## config.mk

```make
export PLATFORM = ihp-sg13g2
export DESIGN_NAME = fifo_ctrl
export DESIGN_NICKNAME = d
export VERILOG_FILES = /design/src/rtl/fifo_pkg.sv /design/src/rtl/fifo_ptr.sv /design/src/rtl/fifo_ctrl.sv
export SDC_FILE = /design/constraint.sdc
export NUM_CORES = 1
export LEC_CHECK = 0
export BUFFER_PORTS_ARGS = -buffer_cell sg13g2_buf_4
export CAP_MARGIN = 20
export CELL_PAD_IN_SITES_DETAIL_PLACEMENT = 1
export CELL_PAD_IN_SITES_GLOBAL_PLACEMENT = 1
export CORE_MARGIN = 22
export CORE_UTILIZATION = 35
export DETAILED_ROUTE_END_ITERATION = 7
export GPL_TIMING_DRIVEN = 0
export PLACE_DENSITY = 0.78
export SKIP_CTS_REPAIR_TIMING = 1
export SYNTH_ARGS = -nofsm -noshare
export SYNTH_HDL_FRONTEND = slang
export SYNTH_SLANG_ARGS = --single-unit
```

## constraint.sdc

```tcl
create_clock -name clK -period 2.2 [get_ports clK]
set_input_delay 0.22 -clock clK [delete_from_list [all_inputs] [get_ports clK]]
set_output_delay 0.22 -clock clK [all_outputs]
set_load 0.02 [all_outputs]
```

## src/rtl/fifo_pkg.sv

```systemverilog
// Shared constants for the FIFO controller: default widths, pointer width helper
// and reset values of the status flags.
package fifo_pkg;

  localparam int unsigned ADDR_DEF = 4;
  localparam int unsigned DATA_DEF = 8;

  localparam logic RST_EMPTY  = 1'b1;
  localparam logic RST_FULL   = 1'b0;
  localparam logic RST_AEMPTY = 1'b1;
  localparam logic RST_AFULL  = 1'b0;

  // One extra pointer bit distinguishes full from empty when the addresses match.
  function automatic int unsigned ptr_w(input int unsigned addr);
    return addr + 1;
  endfunction

endpackage

```

## src/rtl/fifo_ptr.sv

```systemverilog
// Wrapping W-bit pointer with increment enable and asynchronous active-low reset.
module fifo_ptr #(
  parameter int unsigned W = 5
) (
  input  logic         clk,
  input  logic         rst_n,
  input  logic         inc,
  output logic [W-1:0] ptr
);

  always_ff @(posedge clk or negedge rst_n) begin
    if (!rst_n) begin
      ptr <= '0;
    end else if (inc) begin
      ptr <= ptr + W'(1);
    end
  end

endmodule

```

## src/rtl/fifo_ctrl.sv

```systemverilog
// Synchronous FIFO controller driving an external dual-port RAM (A = write, B = read).
// Define FIFO_CTRL_ALMOST_FLAGS_EN to add the registered almost_FULL/almost_EMPTY flags.
module fifo_ctrl
  import fifo_pkg::*;
#(
  parameter int unsigned ADDR = ADDR_DEF,
  parameter int unsigned DATA = DATA_DEF
`ifdef FIFO_CTRL_ALMOST_FLAGS_EN
  ,
  parameter int unsigned AF_TH = 2,
  parameter int unsigned AE_TH = 2
`endif
) (
  input  logic            clK,
  input  logic            rstN,
  input  logic            wr_EN,
  input  logic [DATA-1:0] wr_DATA,
  input  logic            rd_EN,
  output logic [DATA-1:0] rd_DATA,
  output logic            rd_VALID,
  output logic            full,
  output logic            empty,
  output logic [ADDR:0]   count,
  output logic            ovf,
  output logic            udf,
  output logic            ram_a_WR,
  output logic [ADDR-1:0] ram_a_ADDR,
  output logic [DATA-1:0] ram_a_DATA,
  output logic            ram_b_WR,
  output logic [ADDR-1:0] ram_b_ADDR,
  input  logic [DATA-1:0] ram_b_DATA
`ifdef FIFO_CTRL_ALMOST_FLAGS_EN
  ,
  output logic            almost_FULL,
  output logic            almost_EMPTY
`endif
);

  localparam int unsigned PW = ptr_w(ADDR);

  logic [PW-1:0] wr_ptr, rd_ptr, wr_ptr_nxt, rd_ptr_nxt;
  logic [PW-1:0] count_q, count_d;
  logic          push, pop;
  logic          full_q, full_d, empty_q, empty_d;
  logic          valid_q, ovf_q, udf_q;

  always_comb begin
    push       = wr_EN & ~full_q;
    pop        = rd_EN & ~empty_q;
    wr_ptr_nxt = wr_ptr + PW'(push);
    rd_ptr_nxt = rd_ptr + PW'(pop);
    empty_d    = (wr_ptr_nxt == rd_ptr_nxt);
    full_d     = (wr_ptr_nxt[ADDR-1:0] == rd_ptr_nxt[ADDR-1:0]) &&
                 (wr_ptr_nxt[ADDR] != rd_ptr_nxt[ADDR]);
    count_d    = count_q;
    if (push && !pop) begin
      count_d = count_q + PW'(1);
    end else if (pop && !push) begin
      count_d = count_q - PW'(1);
    end
  end

  fifo_ptr #(
    .W(PW)
  ) u_wr_ptr (
    .clk  (clK),
    .rst_n(rstN),
    .inc  (push),
    .ptr  (wr_ptr)
  );

  fifo_ptr #(
    .W(PW)
  ) u_rd_ptr (
    .clk  (clK),
    .rst_n(rstN),
    .inc  (pop),
    .ptr  (rd_ptr)
  );

  always_ff @(posedge clK or negedge rstN) begin
    if (!rstN) begin
      count_q <= '0;
      full_q  <= RST_FULL;
      empty_q <= RST_EMPTY;
      valid_q <= 1'b0;
      ovf_q   <= 1'b0;
      udf_q   <= 1'b0;
    end else begin
      count_q <= count_d;
      full_q  <= full_d;
      empty_q <= empty_d;
      valid_q <= pop;
      // A rejected request only raises its pulse; pointers and count stay put.
      ovf_q   <= wr_EN & full_q;
      udf_q   <= rd_EN & empty_q;
    end
  end

`ifdef FIFO_CTRL_ALMOST_FLAGS_EN
  localparam logic [PW-1:0] DEPTH = PW'(1) << ADDR;

  logic [PW-1:0] free_d;
  logic          afull_q, aempty_q;

  assign free_d = DEPTH - count_d;

  always_ff @(posedge clK or negedge rstN) begin
    if (!rstN) begin
      afull_q  <= RST_AFULL;
      aempty_q <= RST_AEMPTY;
    end else begin
      afull_q  <= (free_d <= PW'(AF_TH));
      aempty_q <= (count_d <= PW'(AE_TH));
    end
  end

  assign almost_FULL  = afull_q;
  assign almost_EMPTY = aempty_q;
`endif

  assign ram_a_WR   = push;
  assign ram_a_ADDR = wr_ptr[ADDR-1:0];
  assign ram_a_DATA = wr_DATA;
  assign ram_b_WR   = 1'b0;
  assign ram_b_ADDR = rd_ptr[ADDR-1:0];
  assign rd_DATA    = ram_b_DATA;
  assign rd_VALID   = valid_q;
  assign full       = full_q;
  assign empty      = empty_q;
  assign count      = count_q;
  assign ovf        = ovf_q;
  assign udf        = udf_q;

endmodule

```

-- Word level (Yosys, flattened, before mapping)
Index checks and enable logic that the tools add are counted.
- logic and storage cells: 31
- register bits: 20
- memories kept: 0
- memory bits (read-only): 0
- latch bits: 0
- output and inout bits: 36
- bits of input ports: 20
- bits in writable memories: 0
- shifts and indexed selects: 0
- eq/ne operators: 3
- multipliers: 0
- bitwise operators: 6
- add/subtract/negate cells: 6
- $lt $le $gt $ge: 0
- muxes and demuxes: 2
- divide/modulo/power cells: 0
- reduce and logical (&&, ||, !) cells: 6
- operator list (cell ; number):
    5-bit by 1-bit adder with 5-bit output, second input constant ; 3
    5-bit by 1-bit adder with 5-bit output ; 2
    5-bit two-way mux ; 2
    5-bit equality test ; 1
    5-bit by 1-bit subtractor with 5-bit output, second input constant ; 1
    1-bit AND ; 4
    4-bit equality test ; 1
    1-bit logical AND ; 3
    1-bit logical NOT ; 2
    1-bit inverter ; 2
    2-bit nonzero test ; 1
    1-bit != test ; 1

-- Depth between registers and ports, before layout
Gate-level depths: netlist of the first run.
- depth in word-level cells: 6
- depth in mapped cells: 6

-- Modules after synthesis
A second synthesis of the first run with hierarchy kept.
- cell total of the unflattened synthesis: 116
- area, all modules: 1966.8 µm²
- by module, submodules not included (module ; cells each ; seq. area each (µm²) ; times used ; area each (µm²)):
    fifo_ctrl ; 86 ; 489.9 ; 1 ; 1244.6
    fifo_ptr ; 15 ; 244.9 ; 2 ; 361.1

-- Least setup slack after synthesis of the first run
Ideal clock, no wire load.
- kind: in2reg
- start: in wr_EN
- end: reg full_q (netlist: full)
- stages on the path: 6
- setup time: 0.120 ns
- data arrival time: 0.963 ns
- buffers on the path: 1
- data required time: 2.080 ns
- setup slack: 1.117 ns
- cells stage by stage: nor2b_1 -> buf_4 -> nand4_1 -> xnor2_1 -> xor2_1 -> and4_1
- longest elaborated chain between the ends: 4
- elaborated cells on any way between the ends: 5
- classes of those cells: add/sub (1); eq/ne (2); bitwise (1); reduce/logical (1)
- RTL lines (element ; line ; source):
    start, declared ; fifo_ctrl.sv:16 ; input logic wr_EN,
    1-bit AND * ; fifo_ctrl.sv:48 ; push = wr_EN & ~full_q;
    via ram_a_WR ; fifo_ctrl.sv:26 ; output logic ram_a_WR,
    5-bit by 1-bit adder with 5-bit output * ; fifo_ctrl.sv:50 ; wr_ptr_nxt = wr_ptr + PW'(push);
    4-bit equality test or 1-bit != test (tied branches) ; fifo_ctrl.sv:53, fifo_ctrl.sv:54 ;
    1-bit logical AND * ; fifo_ctrl.sv:53 ; full_d = (wr_ptr_nxt[ADDR-1:0] == rd_ptr_nxt[ADDR-1:0]) &&
    via full_d ; fifo_ctrl.sv:44 ; logic full_q, full_d, empty_q, empty_d;
    end signal, assigned ; fifo_ctrl.sv:91 ; full_q <= full_d;
    end, declared ; fifo_ctrl.sv:44 ;
Mark *: on every way through the listed nets, which the timed path passes. The rest lies on a longest branch.
A chain may end at the register's enable or synchronous reset.

-- Worst setup path after layout of the first run
- start: reg full_q (netlist: full)
- end: reg full_q (netlist: full)
- longest elaborated chain between the ends: 5
- elaborated cells on any way between the ends: 6
- classes of those cells: add/sub (1); eq/ne (2); bitwise (2); reduce/logical (1)
- RTL lines (element ; line):
    1-bit inverter * ; fifo_ctrl.sv:48
    1-bit AND * ; fifo_ctrl.sv:48
    5-bit by 1-bit adder with 5-bit output * ; fifo_ctrl.sv:50
    4-bit equality test or 1-bit != test (tied branches) ; fifo_ctrl.sv:53, fifo_ctrl.sv:54
    1-bit logical AND * ; fifo_ctrl.sv:53
    via full_d ; fifo_ctrl.sv:44
Marks and branches as above.

==> run summary, run 1 <==
Outcome: completed
Final Cycle Share: 57.7%
Instance count of the mapped netlist: 107
Vias per Instance: 5.14
N_taps: 0
Distinct cells, synth: 23
Worst slew margin: 90.2%
CTS tree: done
Syn nets: 127
Share of layout cells above drive strength 1: 29.2%
Seq cells post-synth: 20
Critical path class: register to register
Metal3 wire len: 2070 µm
HPWL Detailed: 3860 µm
Max Slew Vio Count: 0
RSZ-0062 raised after global routing: false
Port bufs: 38
Core area: 5210 µm²
Crit start category: register
Die Width: 117 µm
# diodes: 0
Post-placement cell area: 2430 µm²
Crit path max fanout: 8
I/O Pins: 56
Fill count: 363
Hold Vio Cnt, Final: 0
Synth warn: 1
H-tree Lvls: 2
Metal2 WL: 2360 µm
Clock root buffer: buf_4
Initial antenna violation count: 0
Worst-margin pin slew: 0.245 ns
Routed wl Metal4: 22 µm
P per Cell Area: 650 nW/µm²
Total CTS buffers: 5
Setup TNS: 0 ns
Die Span Y: 117 µm
Gr usage total: 4.62%
Die ar.: 13600 µm²
Vias in the first global route: 875
CP Data Required Time: 2.27 ns
Setup Viol. Count Final: 0
Final Util: 48.0%
Mapped Area: 1850 µm²
Worst-path clk slew: 0.04 ns
Minimum clock period: 1.27 ns
First-pass GRT wire length: 6650 µm
Sequential area share after synthesis: 53.1%
DR pass1 iterations: 4
WL final: 4450 µm
Routed vias: 792
CTS Sinks: 20
Initial drt markers: 27
Final setup skew: 0.00302 ns
Dpl cells: 149
Post-route cell area: 2500 µm²
Max Freq: 788 MHz
Initial Util: 35.4%
Worst setup EP type: register
Count of non-filler cells in the finished layout: 154
Max-fanout violation count: 0
# DRC: 0
ANT nets after route: 0
WP data arrival: 1.34 ns
Leakage: 171 nW
Area Growth Syn to Fin: 35.4%
Row count: 19
Hold Path Class: input pin to register
Post-layout power: 1.62 mW
Max rail drop VDD: 0.00206 V
WL/cell: 28.9 µm
Reg-to-reg slack, setup: 0.93 ns
GRT overflow: 0
Most common cell after layout, fill and taps aside: buf_4
CTS max path bufs: 2
Max Cap Viol: 0
Mapped Avg Cell Area: 17.2 µm²
Largest net degree at the start of global routing: 9
Most frequent cells in the layout: buf_4, buf_1, dfrbpq_1
Final Wtd Congestion: 0.647
Worst skew pair latency: 0.19 ns
Final net count: 176
-- routing by layer --
| metal | global-route usage [%] | share of wire (%) | vias to the layer above |
|---|---|---|---|
| Metal3 | 7.44 | 46 | 6 |
| Metal4 | 0 | 0.49 | 0 |
| Metal5 | 0 | 0 | - |
| Metal1 | - | - | 433 |
| Metal2 | 11.6 | 53 | 353 |
-- final timing paths --
kind                               start               to  depth (start not counted)
worst max-delay path                full             full                          7
worst min-delay path               wr_EN              ovf                          2
worst max register to register      full             full                          7
worst min register to register  count[4]         count[4]                          1
max in group asynchronous           rstN  u_wr_ptr.ptr[1]                          3
min in group asynchronous           rstN              udf                          2
-- worst max-delay path: stages (launching register included) --
cell	delay, ns
dfrbpq_1	0.20
nor2b_1	0.07
buf_4	0.11
buf_1	0.16
nand4_1	0.17
xnor2_1	0.17
xor2_1	0.13
and4_1	0.15
-- sequential cells by signal, indices dropped and copies added (netlist names) --
name          flops
u_wr_ptr.ptr      5
rd_VALID          1
full              1
ovf               1
empty             1
udf               1
count             5
u_rd_ptr.ptr      5
-- cell families (layout without fill, tap and decap cells) --
logic type,after synthesis,in the layout,share of synthesized area [%]
AO/OA/AOI/OAI,4,4,2.16
XOR/XNOR,21,21,16.5
buffers and inverters,31,78,12.3
flip-flops,20,20,53.1
multiplexers,1,1,0.983
other,1,1,0.393
AND/OR/NAND/NOR,29,29,14.6
-- report_power, final --
| part | total (mW) | switching (mW) | internal, mW |
|---|---|---|---|
| registers | 0.817 | 0.102 | 0.715 |
| clock network | 0.161 | 0.0770 | 0.0834 |
| logic | 0.647 | 0.314 | 0.333 |
-- cell usage after synthesis --
cell      instances  area, µm²
nand4_1           4       43.5
and2_1            4       36.3
nand3b_1          2       25.4
o21ai_1           1       9.07
buf_2             1       9.07
inv_1             4       21.8
nand3_1           2       18.1
nand2b_1          1       9.07
a21oi_1           1       9.07
dfrbpq_1         20        980
nor3_1            3       27.2
and4_1            1       14.5
nand2_1           2       14.5
mux2_1            1       18.1
buf_4             1       14.5
tielo             1       7.26
nor4_1            1       10.9
a22oi_1           2       21.7
buf_1            25        181
nor2b_1           2       18.1
nor2_1            7       50.8
xnor2_1          13        189
xor2_1            8        116
-- layout make-up --
type	instances	area [µm²]	share of cell area [%]
inverters	4	21.8	0.871
clock buffers	5	72.6	2.90
repair buffers	42	581	23.2
multi-input cells	55	631	25.3
flip-flops and latches	20	980	39.2
tie cells	1	7.26	0.290
plain buffers	27	205	8.21
-- stage by stage --
step	worst slack (ns)	hold slack, ns
5_1_grt	0.793	0.177
2_1_floorplan	1.12	0.262
6_report	0.930	0.188
3_3_place_gp	0.959	0.273
3_5_place_dp	0.790	0.278
4_1_cts	0.915	0.184
(Power assumes the default switching activity.)
==> inputs of run 2 (changes only) <==
--- a/config.mk
+++ b/config.mk
@@ -5,6 +5,7 @@
 export SDC_FILE = /design/constraint.sdc
 export NUM_CORES = 1
 export LEC_CHECK = 0
+export ABC_AREA = 1
 export BUFFER_PORTS_ARGS = -buffer_cell sg13g2_buf_4
 export CAP_MARGIN = 20
 export CELL_PAD_IN_SITES_DETAIL_PLACEMENT = 1
==> constraint.sdc (replaced) <==
create_clock -name clK -period 1.25 [get_ports clK]
set_input_delay 0.125 -clock clK [delete_from_list [all_inputs] [get_ports clK]]
set_output_delay 0.125 -clock clK [all_outputs]
set_load 0.02 [all_outputs]
==> run 2 against run 1 <==
Sequential share of layout area fell by 1.4 points. Count of clock-buffer cells in the layout did not move. Clock skew rose by 0.0014 ns. Maximum frequency rose by 13%. Combinational power rose by 110%. Global-route usage fell by 0.34 points. Largest power group unchanged. Highest routed layer unchanged.
==> run summary, run 2 <==
RR Startpoint: full
WL final: 4230 µm (-5.1%)
Minimum clock period: 1.13 ns (-0.142 ns)
Area leader, netlist: dfrbpq_1
Post-placement setup slack: 0.100 ns (-0.690 ns)
Row count: 19 (unchanged)
Vias in the first global route: 934 (+6.7%)
CP Capture Point: empty
CTS Sinks: 20 (unchanged)
Initial drt markers: 24 (-11%)
Distinct cells, synth: 18 (-22%)
CTS tree: done
Total CTS buffers: 5 (unchanged)
Max Cap Viol: 0 (unchanged)
Final Cycle Share: 90.2% (+32 points)
Routed vias: 806 (+1.8%)
Final net count: 191 (+8.5%)
Final setup skew: 0.00438 ns (+0.00136 ns)
Mapped Avg Cell Area: 15.7 µm² (-8.7%)
# diodes: 0 (unchanged)
N_taps: 0 (unchanged)
Area Growth Syn to Fin: 33.9%
Gr usage total: 4.28% (-0.34 points)
ANT nets after route: 0 (unchanged)
P per Cell Area: 1200 nW/µm² (+85%)
Critical path class: register to register
Worst-path clk slew: 0.04 ns (about the same)
Die Width: 118 µm (+1.5%)
Share of layout cells above drive strength 1: 32.5% (+3.3 points)
Worst setup EP type: register
WL/cell: 25.0 µm (-13%)
Die Span Y: 118 µm (+1.5%)
Setup TNS: 0 ns (unchanged)
Leakage: 170 nW (-0.99%)
Commonest cells in the netlist: buf_1, dfrbpq_1, nand2_1, xnor2_1, inv_1
Syn nets: 143 (+13%)
Mapped Area: 1940 µm² (+4.9%)
Initial Util: 36.5% (+1.0 points)
Outcome: completed
Max rail drop VDD: 0.00730 V (+250%)
Worst setup slack after layout: 0.123 ns (-0.808 ns)
Worst skew pair latency: 0.18 ns (about the same)
Vias per Instance: 4.77 (-7.3%)
WP data arrival: 1.19 ns (-0.15 ns)
DR pass1 iterations: 4 (unchanged)
Hold Path Class: input pin to register
Most common cell in the synthesized netlist: buf_1
Initial antenna violation count: 0 (unchanged)
GRT overflow: 0 (unchanged)
Crit path max fanout: 7 (-1)
Worst-margin pin slew: 0.225 ns (-0.0200 ns)
Sequential area share after synthesis: 50.6% (-2.5 points)
CP Data Required Time: 1.32 ns (-0.95 ns)
Post-synth top flop: dfrbpq_1
# DRC: 0 (unchanged)
Reg-to-reg slack, setup: 0.12 ns (-0.81 ns)
Die ar.: 14000 µm² (+3.0%)
HPWL Detailed: 3690 µm (-4.2%)
Worst slew margin: 91.0% (+0.80 points)
Largest net degree at the start of global routing: 9 (unchanged)
Synth warn: 1 (unchanged)
Worst reg2reg path depth: 8 (+1)
Core area: 5310 µm² (+2.0%)
First-pass GRT wire length: 6310 µm (-5.0%)
Setup Viol. Count Final: 0 (unchanged)
Port bufs: 38 (unchanged)
Most common cell after layout, fill and taps aside: buf_4
H-tree Lvls: 2 (unchanged)
Most frequent cells in the layout: buf_4, buf_1, dfrbpq_1
Post-layout power: 3.11 mW (+92%)
Hold Vio Cnt, Final: 0 (unchanged)
Synth area leaders: dfrbpq_1, xnor2_1, buf_1
RSZ-0062 raised after global routing: false
Worst r2r dst: empty
CTS max path bufs: 2 (unchanged)
Crit start category: register
Instance count of the mapped netlist: 123 (+15%)
Synth top area share: 50.6% (-2.5 points)
Final Wtd Congestion: 0.586 (-9.5%)
I/O Pins: 56 (unchanged)
Seq cells post-synth: 20 (unchanged)
Max Slew Vio Count: 0 (unchanged)
Max Freq: 887 MHz (+13%)
Clock root buffer: buf_4
Launch point of the worst path: full
Max-fanout violation count: 0 (unchanged)
run 2: cell types whose count changed after synthesis, moves of 3 or more:
| cell | delta |
|---|---|
| nand4_1 | -4 |
| and2_1 | -4 |
| nand2_1 | +12 |
| nand2_2 | +5 |
| a21oi_1 | +3 |
| inv_1 | +6 |
run 2: area by class of cell:
type | count | area (µm²)
clock buffers | 5 | 72.6
fillers | 379 | 2720
plain buffers | 25 | 181
inverters | 12 | 76.2
tie cells | 1 | 7.26
repair buffers | 41 | 573
flip-flops and latches | 20 | 980
multi-input cells | 65 | 702
run 2: through the flow:
step / instance area [µm²] / utilization (%) / hold slack, ns / cells
6_report: 2590 / 48.8 / 0.0942 / 169
5_1_grt: 2590 / 48.8 / 0.0959 / 169
4_1_cts: 2580 / 48.6 / 0.0900 / 169
3_5_place_dp: 2510 / 47.3 / 0.268 / 164
3_3_place_gp: 2490 / 46.9 / 0.268 / 161
2_1_floorplan: 1940 / - / 0.204 / 123
run 2: routing by layer:
layer	routed length, µm	part of all wire [%]	up-vias	global-route usage (%)
Metal1	-	-	455	-
Metal2	2250	53	345	10.4
Metal3	1950	46	6	7.10
Metal4	34	0.80	0	0
Metal5	0	0	-	0
run 2: how the worst min path moves through the flow:
stage                to  cells after the start   from  slack (ns)
floorplan           ovf                      2  wr_EN        0.20
global placement    udf                      1  empty        0.27
detailed placement  udf                      1  empty        0.27
CTS                 ovf                      3  wr_EN        0.09
global route        ovf                      3  wr_EN         0.1
finish              ovf                      3  wr_EN        0.09
run 2: report_power, final:
group,internal [mW],switching [mW]
clock,0.147,0.133
combinational,0.695,0.681
sequential,1.29,0.167
total,2.13,0.981
run 2: cell families (layout without fill, tap and decap cells):
kind of cell	count (synthesis)	count (layout)	share of synthesized area (%)
flip-flops	20	20	50.6
other	1	1	0.375
AO/OA/AOI/OAI	5	5	2.34
AND/OR/NAND/NOR	38	38	16.9
XOR/XNOR	22	22	16.5
buffers and inverters	37	83	13.3
run 2: critical path: stages, from the launching register on:
cell,delay (ns)
dfrbpq_1,0.20
nor2_2,0.15
nand2_2,0.10
nor2b_2,0.09
nand2_1,0.08
xnor2_1,0.14
xor2_1,0.13
nor2_1,0.08
nand2_1,0.05
==> inputs of run 3 (changes only) <==
--- a/config.mk
+++ b/config.mk
@@ -13,7 +13,6 @@
 export CORE_MARGIN = 22
 export CORE_UTILIZATION = 35
 export DETAILED_ROUTE_END_ITERATION = 7
-export GPL_TIMING_DRIVEN = 0
 export PLACE_DENSITY = 0.78
 export SKIP_CTS_REPAIR_TIMING = 1
 export SYNTH_ARGS = -nofsm -noshare
==> run 3 against run 2 <==
Count of clock-buffer cells in the layout stayed put. Core utilization is 7.7 points lower. Die area stayed put. Register-to-register slack worse by 0.02 ns. First-iteration DRC count is 58% lower. Final area is 16% lower. Combinational power is 8% lower. Sequential cell count stayed put. Power is 3.0% lower. Via count is 14% lower. Critical path type unchanged. Largest cell class unchanged. Largest power group unchanged.
==> run summary, run 3 (synthesis gave the netlist of run 2 again) <==
Outcome: completed
Final net count: 152 (-20%)
Area Growth Syn to Fin: 12.9%
CP Capture Point: empty
Worst setup EP type: register
Slowest-stage cell, CP: dfrbpq_1
Die Span Y: 118 µm (unchanged)
Sequential Area: 980 µm² (unchanged)
WP data arrival: 1.21 ns (+0.02 ns)
Crit-path max cell delay: 0.21 ns (about the same)
Final Util: 41.2% (-7.7 points)
Die Width: 118 µm (unchanged)
# DRC: 0 (unchanged)
Hold Vio Cnt, Final: 0 (unchanged)
Max Cap Viol: 0 (unchanged)
Worst r2r dst: empty
Most frequent cells in the layout: buf_4, dfrbpq_1, nand2_1, xnor2_1, inv_1
HPWL Detailed: 3170 µm (-14%)
Worst-path clk slew: 0.04 ns (about the same)
Core area: 5310 µm² (unchanged)
Fill count: 372 (-1.8%)
RR Startpoint: empty
Metal2 WL: 2070 µm (-7.8%)
Gr usage total: 3.88% (-0.40 points)
H-tree Lvls: 2 (unchanged)
Max rail drop VDD: 0.00660 V (-9.5%)
RSZ-0062 raised after global routing: false
Crit start category: register
Initial drt markers: 10 (-58%)
Final Cycle Share: 91.5% (+1.3 points)
Crit path max fanout: 5 (-2)
Reg-to-reg slack, setup: 0.11 ns (-0.02 ns)
Clock root buffer: buf_4
Multi-input logic area: 695 µm² (-1.0%)
Final Wtd Congestion: 0.527 (-10%)
CTS tree: done
Routed wl Metal4: 24 µm (-29%)
ANT nets after route: 0 (unchanged)
N_taps: 0 (unchanged)
Count of non-filler cells in the finished layout: 130 (-23%)
Worst reg2reg path depth: 10 (+2)
Die ar.: 14000 µm² (unchanged)
CP bufs+invs: 2 (+2)
CP Cell Sequence: nand2_2 -> inv_4 -> nand2_2 -> nor2b_2 -> nand2b_1 -> inv_1 -> nor2_1 -> xor2_1 -> nor2_1 -> nand2_1
Initial antenna violation count: 0 (unchanged)
Row count: 19 (unchanged)
Metal3 wire len: 1590 µm (-19%)
Largest net degree at the start of global routing: 9 (unchanged)
DR pass1 iterations: 4 (unchanged)
Worst skew pair latency: 0.19 ns (about the same)
CP Data Required Time: 1.32 ns (about the same)
# diodes: 0 (unchanged)
Max-fanout violation count: 0 (unchanged)
WL final: 3680 µm (-13%)
GRT overflow: 0 (unchanged)
Minimum clock period: 1.14 ns (+0.0159 ns)
Post-layout power: 3.02 mW (-3.0%)
Max Freq: 875 MHz (-1.4%)
First-pass GRT wire length: 5600 µm (-11%)
Max Slew Vio Count: 0 (unchanged)
Total CTS buffers: 5 (unchanged)
Share of layout cells above drive strength 1: 29.2% (-3.3 points)
Port bufs: 22 (-42%)
Min Hold Slack: 0.0965 ns (+0.00230 ns)
Initial Util: 36.5% (unchanged)
Worst-margin pin slew: 0.244 ns (+0.0191 ns)
Setup TNS: 0 ns (unchanged)
WL/cell: 28.3 µm (+13%)
I/O Pins: 56 (unchanged)
Crit path max-delay family: simple AND/OR/NAND/NOR gates
Dpl cells: 122 (-26%)
Leakage: 197 nW (+16%)
Final setup skew: 0.00569 ns (+0.00132 ns)
Hold Path Class: input pin to register
CTS max path bufs: 2 (unchanged)
Vias per Instance: 5.32 (+12%)
Launch point of the worst path: empty
CTS Sinks: 20 (unchanged)
Worst slew margin: 90.3% (-0.76 points)
CP Depth: 10 (+2)
Routed vias: 692 (-14%)
Critical path class: register to register
P per Cell Area: 1380 nW/µm² (+15%)
Vias in the first global route: 791 (-15%)
Setup Viol. Count Final: 0 (unchanged)
Most common cell after layout, fill and taps aside: buf_4
-- run 3: cell count changes in the layout (fill, tap and decap cells not counted) --
cell / change
a21oi_2: -1
nand2b_1: +1
nand2b_2: -1
nand2_1: -1
nand2_2: +1
a21oi_1: +1
buf_1: -23
buf_4: -16
-- run 3: worst reg2reg max path, stage by stage (launching register included) --
cell      delay (ns)
dfrbpq_1        0.21
nand2_2         0.13
inv_4           0.05
nand2_2         0.06
nor2b_2         0.08
nand2b_1        0.13
inv_1           0.06
nor2_1          0.06
xor2_1          0.12
nor2_1          0.08
nand2_1         0.05
-- run 3: layout make-up --
class	instances	share of cell area, %
inverters	12	3.49
flip-flops and latches	20	44.8
multi-input cells	65	31.8
repair buffers	27	16.3
clock buffers	5	3.32
tie cells	1	0.332
-- run 3: metal layers --
layer   vias to the layer above  share of wire, %  GRT usage [%]
Metal1                      378                 -              -
Metal2                      308                56           9.85
Metal3                        6                43           6.08
Metal4                        0              0.65         0.0686
Metal5                        -                 0              0
-- run 3: worst min-delay path by stage --
stage / from / end / slack, ns / cells past startpoint
floorplan: wr_EN / ovf / 0.20 / 2
global placement: ram_b_DATA[2] / rd_DATA[2] / 0.25 / 0
detailed placement: ram_b_DATA[2] / rd_DATA[2] / 0.25 / 0
CTS: wr_EN / ovf / 0.09 / 3
global route: wr_EN / ovf / 0.09 / 3
finish: wr_EN / ovf / 0.1 / 3
-- run 3: metrics by stage --
step                      cell area (µm²)  setup WS, ns
final                                2190         0.107
after global placement               2090         0.138
after CTS                            2160        0.0792
after global routing                 2190       0.00820
after floorplan                      1940         0.149
after detailed placement             2090        0.0830
-- run 3: power by group --
group | switching [mW] | internal, mW
sequential | 0.173 | 1.29
combinational | 0.647 | 0.626
clock | 0.137 | 0.147
